`src/rtl/sevenseg_scan_controller.sv`:
```
// sevenseg_scan_controller
//   Time-multiplexes four hex nibbles onto one shared seven-segment decoder
//   and a 4-digit common-anode display. It rotates one active-low anode at a
//   time. New display data is staged and committed only at the frame wrap
//   (digit 3 -> 0), so a digit never shows a torn value.
//
//   Optional feature macro: SEVENSEG_SCAN_BLANK_EN
//     When defined, a BLANK gap of BLANK_CYCLES (all anodes off) follows each
//     digit's DIVIDE-cycle dwell. When undefined, digits follow back to back
//     and BLANK_CYCLES only sizes the counter.
//
// Parameters
//   DIVIDE       active dwell per digit in cycles (>= 2)
//   BLANK_CYCLES blank gap per digit in cycles (>= 1)
// Ports
//   i_clk        system clock
//   i_reset      synchronous active-high reset
//   i_data       [3:0] digit 0 (rightmost) .. [15:12] digit 3
//   i_load       stage i_data (sampled every cycle it is high)
//   i_digit_en   per-digit enable, 1 = lit
//   o_hex        nibble for the decoder
//   o_an_n       active-low anodes
//   o_digit      current digit index
//   o_load_ack   one-cycle pulse when the display buffer commits
//   o_frame      one-cycle pulse when the scan wraps 3 -> 0
module sevenseg_scan_controller #(
  parameter int DIVIDE       = 100000,
  parameter int BLANK_CYCLES = 1000
) (
  input  logic        i_clk,
  input  logic        i_reset,
  input  logic [15:0] i_data,
  input  logic        i_load,
  input  logic [3:0]  i_digit_en,
  output logic [3:0]  o_hex,
  output logic [3:0]  o_an_n,
  output logic [1:0]  o_digit,
  output logic        o_load_ack,
  output logic        o_frame
);

  localparam int CNT_MAX = (DIVIDE > BLANK_CYCLES) ? DIVIDE : BLANK_CYCLES;
  localparam int CW      = (CNT_MAX > 2) ? $clog2(CNT_MAX) : 1;

  localparam logic [CW-1:0] DIV_TC = CW'(DIVIDE - 1);
`ifdef SEVENSEG_SCAN_BLANK_EN
  localparam logic [CW-1:0] BLK_TC = CW'(BLANK_CYCLES - 1);
`endif

  localparam logic [0:0] ST_ACTIVE = 1'b0;
`ifdef SEVENSEG_SCAN_BLANK_EN
  localparam logic [0:0] ST_BLANK  = 1'b1;
`endif

  logic [15:0]   disp, disp_nxt;
  logic [15:0]   stage, stage_nxt;
  logic          pend, pend_nxt;
  logic [0:0]    state, state_nxt;
  logic [1:0]    digit, digit_nxt;
  logic [CW-1:0] cnt, cnt_nxt;
  logic          step, wrap, commit;
  logic [3:0]    an_nxt;

  always_comb begin
    state_nxt = state;
    cnt_nxt   = cnt + 1'b1;
    step      = 1'b0;
`ifdef SEVENSEG_SCAN_BLANK_EN
    if (state == ST_BLANK) begin
      if (cnt == BLK_TC) begin
        cnt_nxt   = '0;
        state_nxt = ST_ACTIVE;
        step      = 1'b1;
      end
    end else if (cnt == DIV_TC) begin
      cnt_nxt   = '0;
      state_nxt = ST_BLANK;
    end
`else
    if (cnt == DIV_TC) begin
      cnt_nxt = '0;
      step    = 1'b1;
    end
`endif
    digit_nxt = step ? digit + 2'd1 : digit;
    wrap      = step && (digit == 2'd3);

    // A load on the wrap cycle itself is taken directly, bypassing stage.
    commit    = wrap && (pend || i_load);
    disp_nxt  = commit ? (i_load ? i_data : stage) : disp;
    stage_nxt = i_load ? i_data : stage;
    pend_nxt  = commit ? 1'b0 : (pend || i_load);

    // Disabled digits still occupy their slot; only the anode is held off.
    an_nxt = 4'hF;
    for (int k = 0; k < 4; k++)
      if (state_nxt == ST_ACTIVE && digit_nxt == 2'(k) && i_digit_en[k])
        an_nxt[k] = 1'b0;
  end

  always_ff @(posedge i_clk) begin
    if (i_reset) begin
      disp       <= '0;
      stage      <= '0;
      pend       <= 1'b0;
      state      <= ST_ACTIVE;
      digit      <= 2'd0;
      cnt        <= '0;
      o_hex      <= 4'h0;
      o_an_n     <= 4'hF;
      o_digit    <= 2'd0;
      o_load_ack <= 1'b0;
      o_frame    <= 1'b0;
    end else begin
      disp       <= disp_nxt;
      stage      <= stage_nxt;
      pend       <= pend_nxt;
      state      <= state_nxt;
      digit      <= digit_nxt;
      cnt        <= cnt_nxt;
      // Outputs come from next-state values so they line up with the state.
      o_hex      <= disp_nxt[{digit_nxt, 2'b00} +: 4];
      o_an_n     <= an_nxt;
      o_digit    <= digit_nxt;
      o_load_ack <= commit;
      o_frame    <= wrap;
    end
  end

endmodule

```
`config.mk`:
```
export PLATFORM = asap7
export DESIGN_NAME = sevenseg_scan_controller
export DESIGN_NICKNAME = d
export VERILOG_FILES = /design/src/rtl/sevenseg_scan_controller.sv
export SDC_FILE = /design/constraint.sdc
export NUM_CORES = 1
export LEC_CHECK = 0
export BUFFER_PORTS_ARGS = -buffer_cell BUFx4_ASAP7_75t_R
export CAP_MARGIN = 15
export CORE_ASPECT_RATIO = 1.4
export CORE_MARGIN = 1
export CORE_UTILIZATION = 50
export CORNER = TC
export CTS_CLUSTER_DIAMETER = 10
export CTS_CLUSTER_SIZE = 20
export DETAILED_ROUTE_END_ITERATION = 7
export PLACE_DENSITY = 0.82
export SYNTH_ARGS = -nofsm -noshare
export SYNTH_HDL_FRONTEND = slang
export SYNTH_SLANG_ARGS = --single-unit
```
`constraint.sdc`:
```
# times in ps, capacitances in fF
create_clock -name i_clk -period 690 [get_ports i_clk]
set_input_delay 34.5 -clock i_clk [delete_from_list [all_inputs] [get_ports i_clk]]
set_output_delay 34.5 -clock i_clk [all_outputs]
set_load 3 [all_outputs]
```
==> results of run 1 <==
[layout by cell type (no fill, tap or decap)]
cell type,n
OR2x2,1
NAND3x1,1
XOR2x2,2
AO32x1,3
OA211x2,11
BUFx10,1
AOI21x1,11
OA21x2,19
XNOR2x2,6
BUFx4,34
AO21x1,11
OA31x2,1
MAJx2,3
INVx3,1
NAND2x1,28
OR4x1,7
OAI21x1,5
BUFx2,14
AND5x1,1
OR3x1,7
AND2x2,16
INVx1,33
NOR2x1,22
AND4x1,3
OR5x1,2
XNOR2x1,1
BUFx24,1
DFFHQNx1,62
AND3x1,25
BUFx4f,2
[kinds of logic (layout without fill, tap and decap cells)]
kind of cell    count (synthesis)  after routing
buf+inv                        49             86
flops                          62             62
simple gates                  113            113
fa+ha+maj                       3              3
compound gates                 61             61
xor+xnor                        9              9
[worst register-to-register path, stage by stage (launching register included)]
cell,delay [ps]
DFFHQNx1,75
OR5x1,62
OR5x1,66
OR3x1,48
OR4x1,56
OR3x1,42
XNOR2x1,15
AND2x2,21
[sequential cells by signal (all words and copies together) (netlist names)]
register / cells
o_hex: 4
disp: 16
o_an_n: 4
digit: 2
o_load_ack: 1
stage: 16
o_frame: 1
cnt: 17
pend: 1
[routing by layer]
| metal | part of all wire, % | global-route usage [%] | routed length (µm) | vias to the layer above |
|---|---|---|---|---|
| M7 | 0 | 0 | 0 | - |
| M6 | 0 | 0 | 0 | 0 |
| M5 | 4.7 | 3.497 | 28 | 0 |
| M4 | 7.5 | 2.596 | 45 | 29 |
| M3 | 49 | 13.19 | 294 | 97 |
| M2 | 38 | 12.95 | 229 | 1323 |
| M1 | - | - | - | 1052 |
[metrics by stage]
step,setup slack [ps],cell area (µm²)
detailed placement,300.3,43.87
floorplan,318.3,39.35
global placement,309.5,43.87
global route,285.6,45.84
CTS,297.1,45.69
finish,292.8,45.84
[repair_timing]
item	CTS	global route
hold buffers	1	2
setup endpoints to repair	0	0
hold endpoints to repair	1	2
[worst min-delay path by stage]
stage,startpoint,to,slack (ps),depth (start not counted)
floorplan,i_digit_en[2],o_an_n[2],30,1
global placement,i_digit_en[2],o_an_n[2],56,2
detailed placement,i_digit_en[2],o_an_n[2],56,2
CTS,i_digit_en[2],o_an_n[2],0.09,3
global route,i_reset,stage[10],3,2
finish,i_reset,stage[3],9,2
[power groups by stage]
stage,clock [mW],combinational [mW],sequential [mW]
after floorplan,0,0.0105,0.113
after global placement,0,0.0142,0.113
after detailed placement,0,0.0143,0.113
after CTS,0.0797,0.0145,0.109
after global routing,0.0832,0.0153,0.109
final,0.0786,0.0146,0.109
[cell type report]
cell class | instances | area, µm²
Clock buffer | 15 | 1.677
Clock inverter | 1 | 0.07290
Fill cell | 397 | 30.62
Inverter | 33 | 1.443
Multi-Input combinational cell | 186 | 18.66
Sequential cell | 62 | 18.08
Tap cell | 76 | 2.216
Timing Repair Buffer | 37 | 3.689
==> impl_metrics.json, run 1 <==
{
  "clkPwrFrac_pct": 38.9,
  "routed_wl_um": 598,
  "end_kind": "flop",
  "crit_start": "cnt[0]",
  "setup_viol": 0,
  "run_status": "completed",
  "utilization_pct": 59.95,
  "yosysMostFrequentCell": "DFFHQNx1",
  "finalWeightedCongestion": 0.5231,
  "yosys-top-cells-count": "DFFHQNx1, INVx1, NAND2x1, AND3x1, NOR2x1",
  "crit_buf_inv": 0,
  "area_growth_pct": 16.49,
  "synth_comb_area_leader": "simple AND/OR/NAND/NOR gates",
  "final.setup.tns_ps": 0,
  "crit_chain": "OR5x1, OR5x1, OR3x1, OR4x1, OR3x1, XNOR2x1, AND2x2",
  "netlist_top_cells_area": "DFFHQNx1, NAND2x1, AND3x1, OA21x2, NOR2x1",
  "power_density_nw_per_um2": 4408,
  "finalNetCount": 352,
  "grt_use_total_pct": 6.568,
  "start_kind": "flop",
  "cp_slowest_stage_delay_ps": 75,
  "drt-vias-per-instance": 6.100,
  "htreeDepth": 3,
  "syn_area_um2": 39.35,
  "path_delay_family": "simple AND/OR/NAND/NOR gates",
  "avgSynthCellArea_um2": 0.1325,
  "final_cells": 410,
  "p_leak_nw": 42.76,
  "avgRoutedWirePerCell_um": 1.459,
  "ctsResizeCount": 0,
  "slew_viol_final": 0,
  "grt_pass1_vias": 2368,
  "worst-r2r-setup-slack_ps": 293,
  "synth-seq-cells": 62,
  "clock_latency_ps": 61,
  "post-cts-setup-buffers": 0,
  "numPortBuffers": 34,
  "reg2reg_to": "cnt[16]",
  "p_switching_mw": 0.04476,
  "fp.dieH_um": 12.50,
  "rsz0062_at_grt": "false",
  "cp-endpoint": "cnt[16]",
  "cts_root_buf": "BUFx2",
  "cts_inserted_buffers": 9,
  "path_clk_slew_ps": 31,
  "p_total_mw": 0.2020,
  "period_minus_slack_ps": 397.2,
  "grt_pass1_wl_um": 978,
  "synth-compound-area-share_pct": 16.82,
  "dp_hpwl_um": 440.2,
  "crit_fanout": 6,
  "yosys_most_used_dff": "DFFHQNx1",
  "synth.top_cell.area_share_pct": 45.94,
  "via_count": 2501,
  "grt_overflow_total": 0,
  "grt_max_degree": 40,
  "seq_power_share_pct": 53.9,
  "clock-skew-final_ps": 4.978,
  "hp-class": "primary input to flop",
  "whs_ps": 8.556,
  "yosysSeqAreaShare_pct": 45.94,
  "post-route-period-util_pct": 57.56,
  "drt_first_iter_violations": 75,
  "ir_drop_mv": 1.295,
  "synth_cell_type_count": 25,
  "yosys.area_share.simple_pct": 25.90,
  "synth_xor_area_share_pct": 3.705,
  "io_pins": 35,
  "cts_tree": "built",
  "synthArstFlopShare_pct": 0,
  "reg2reg_depth": 7,
  "drc": 0,
  "synthCells": 297,
  "synthAdderAreaFrac_pct": 1.000,
  "cts_max_path_buffers": 2,
  "comb_power_share_pct": 7.2,
  "diodes": 0,
  "drive_above_1_share_pct": 33.53,
  "die-area_um2": 118.7,
  "p_int_mw": 0.1572,
  "dr.pass1.iters": 3,
  "worst-slew-pin-transition_ps": 233.7,
  "placementRows": 38,
  "critPathRequiredTime_ps": 739,
  "max_cap_violations": 0,
  "cp_num_cells": 7,
  "crit_slowest_cell": "DFFHQNx1",
  "r2r-start": "cnt[0]",
  "synth.yosys.warnings": 1,
  "synth_nets": 320,
  "hold_viol_final": 0,
  "die_x_um": 9.497,
  "crit_type": "flop to flop",
  "clock.fmax_mhz": 2518,
  "max_slew_margin_pct": 26.98,
  "coreArea_um2": 76.46,
  "arrival_ps": 446,
  "initial_core_util_pct": 51.47,
  "route.antenna.remaining_nets": 0,
  "yosysTopAreaCell": "DFFHQNx1",
  "place_inst": 391,
  "switching_share_pct": 22.15,
  "cts.sinks": 62
}
No activity file was read; power rests on OpenSTA's default activity.
==> run 2: changes to the inputs <==
==> constraint.sdc (replaced) <==
# times in ps, capacitances in fF
create_clock -name i_clk -period 380 [get_ports i_clk]
set_input_delay 19 -clock i_clk [delete_from_list [all_inputs] [get_ports i_clk]]
set_output_delay 19 -clock i_clk [all_outputs]
set_load 3 [all_outputs]
==> impl_metrics.json, run 2 (same netlist as run 1, synthesis figures left out) <==
{
  "run_status": "completed",
  "rsz0062_at_grt": "false",
  "min_from": "i_reset",
  "final.setup.tns_ps": 0,
  "crit_slowest_cell": "DFFHQNx1",
  "htreeDepth": 3,
  "drt-vias-per-instance": 5.851,
  "seq_area_um2": 18.08,
  "avgRoutedWirePerCell_um": 1.438,
  "clkPwrFrac_pct": 33.4,
  "start_kind": "flop",
  "cp_slowest_stage_delay_ps": 74,
  "dp_slack_ps": 17.29,
  "max_slew_margin_pct": 67.09,
  "grt_use_total_pct": 7.204,
  "seq_power_share_pct": 57.8,
  "timing.final.ws_setup_ps": 15.85,
  "cts_tree": "built",
  "dp_hpwl_um": 471.6,
  "numPortBuffers": 34,
  "hp-class": "primary input to flop",
  "fp.dieH_um": 12.50,
  "ir_drop_mv": 2.049,
  "design_area_um2": 47.46,
  "crit_fanout": 6,
  "post-cts-setup-buffers": 0,
  "critPathRequiredTime_ps": 429,
  "cts_root_buf": "BUFx2",
  "period_minus_slack_ps": 364.2,
  "largest_reg_flops": 17,
  "slew_viol_final": 0,
  "hold_depth": 3,
  "finalNetCount": 379,
  "cp_num_cells": 7,
  "setup_viol": 0,
  "coreArea_um2": 76.46,
  "grt_max_degree": 35,
  "initial_core_util_pct": 51.47,
  "drc": 0,
  "clock.fmax_mhz": 2746,
  "routed_wl_um": 627,
  "path_clk_slew_ps": 29,
  "final_common_cell": "DFFHQNx1",
  "cts.sinks": 62,
  "grt_pass1_vias": 2537,
  "p_switching_mw": 0.07836,
  "p_int_mw": 0.2640,
  "top_regs": "cnt: 17 flops, disp: 16 flops, stage: 16 flops",
  "hold_viol_final": 0,
  "power_density_nw_per_um2": 7214,
  "drt_first_iter_violations": 54,
  "dr.pass1.iters": 4,
  "crit_chain": "OR5x1, OR5x1, OR3x1, OR4x1, OR3x1, XNOR2x1, AND2x2",
  "worst-slew-pin-transition_ps": 105.3,
  "cts_max_path_buffers": 2,
  "nFillCells": 399,
  "die_x_um": 9.497,
  "largest_register": "cnt",
  "clock-skew-final_ps": 5.573,
  "r2r-start": "cnt[0]",
  "reg2reg_to": "cnt[16]",
  "io_pins": 35,
  "placed_area_um2": 44.40,
  "final_cell_mix": "DFFHQNx1, BUFx2, BUFx4",
  "comb_power_share_pct": 8.9,
  "path_delay_family": "simple AND/OR/NAND/NOR gates",
  "clock_latency_ps": 61,
  "end_kind": "flop",
  "drive_above_1_share_pct": 38.33,
  "switching_share_pct": 22.89,
  "reg2reg_depth": 7,
  "crit_buf_inv": 0,
  "grt_overflow_total": 0,
  "placementRows": 38,
  "area_growth_pct": 20.60,
  "min_to": "stage[10]",
  "finalWeightedCongestion": 0.5110,
  "crit_type": "flop to flop",
  "p_leak_nw": 44.59,
  "max_cap_violations": 0,
  "cts_inserted_buffers": 9,
  "die-area_um2": 118.7,
  "arrival_ps": 413,
  "multi_input_area_um2": 18.66,
  "worst-r2r-setup-slack_ps": 16,
  "diodes": 0,
  "route.antenna.remaining_nets": 0,
  "post-route-period-util_pct": 95.83,
  "via_count": 2551,
  "grt_pass1_wl_um": 1079
}
## run 2: power groups by stage
stage | clock (mW) | combinational (mW) | sequential (mW)
2_1_floorplan | 0 | 0.0190 | 0.206
3_3_place_gp | 0 | 0.0262 | 0.206
3_5_place_dp | 0 | 0.0265 | 0.206
4_1_cts | 0.116 | 0.0301 | 0.198
5_1_grt | 0.122 | 0.0320 | 0.198
6_report | 0.114 | 0.0304 | 0.198
## run 2: per-stage QoR
step | std cells | power, mW | hold slack, ps | util (%)
final | 436 | 0.3424 | 12.58 | 62.07
after global routing | 436 | 0.3522 | 8.410 | 62.07
after CTS | 433 | 0.3440 | 0.1631 | 61.78
after detailed placement | 397 | 0.2326 | 39.54 | 58.07
after global placement | 397 | 0.2321 | 40.06 | 58.07
after floorplan | 297 | 0.2248 | 14.74 | -
## run 2: per-layer routing
layer / GRT usage [%] / part of all wire, % / wire [µm]
M2: 14.00 / 36 / 226
M3: 15.00 / 52 / 329
M4: 2.035 / 6.7 / 42
M5: 4.182 / 4.6 / 29
M6: 0 / 0 / 0
M7: 0 / 0 / 0
## run 2: area by class of cell
cell class	count	share of cell area, %
Tap cell	76	4.670
Multi-Input combinational cell	186	39.32
Clock buffer	15	2.765
Inverter	33	3.041
Timing Repair Buffer	64	12.10
Sequential cell	62	38.10
## run 2: worst max-delay path by stage
| stage | end | slack, ps | start |
|---|---|---|---|
| floorplan | cnt[16] | 8 | cnt[0] |
| global placement | cnt[16] | 25 | cnt[0] |
| detailed placement | cnt[16] | 17 | cnt[0] |
| CTS | cnt[16] | 17 | cnt[0] |
| global route | cnt[16] | 6 | cnt[0] |
| finish | cnt[16] | 16 | cnt[0] |
## run 2: repair_timing
item / in CTS / in global routing
gates resized for setup: 0 / 0
endpoints found under the hold margin: 19 / 3
hold buffers: 21 / 3
## run 2: worst register-to-register path: cells and delay by family, from the launching register on
kind / cells / stage delay, ps
and+or+nand+nor: 6 / 265
DFF: 1 / 74
xor gates and xnor gates: 1 / 14
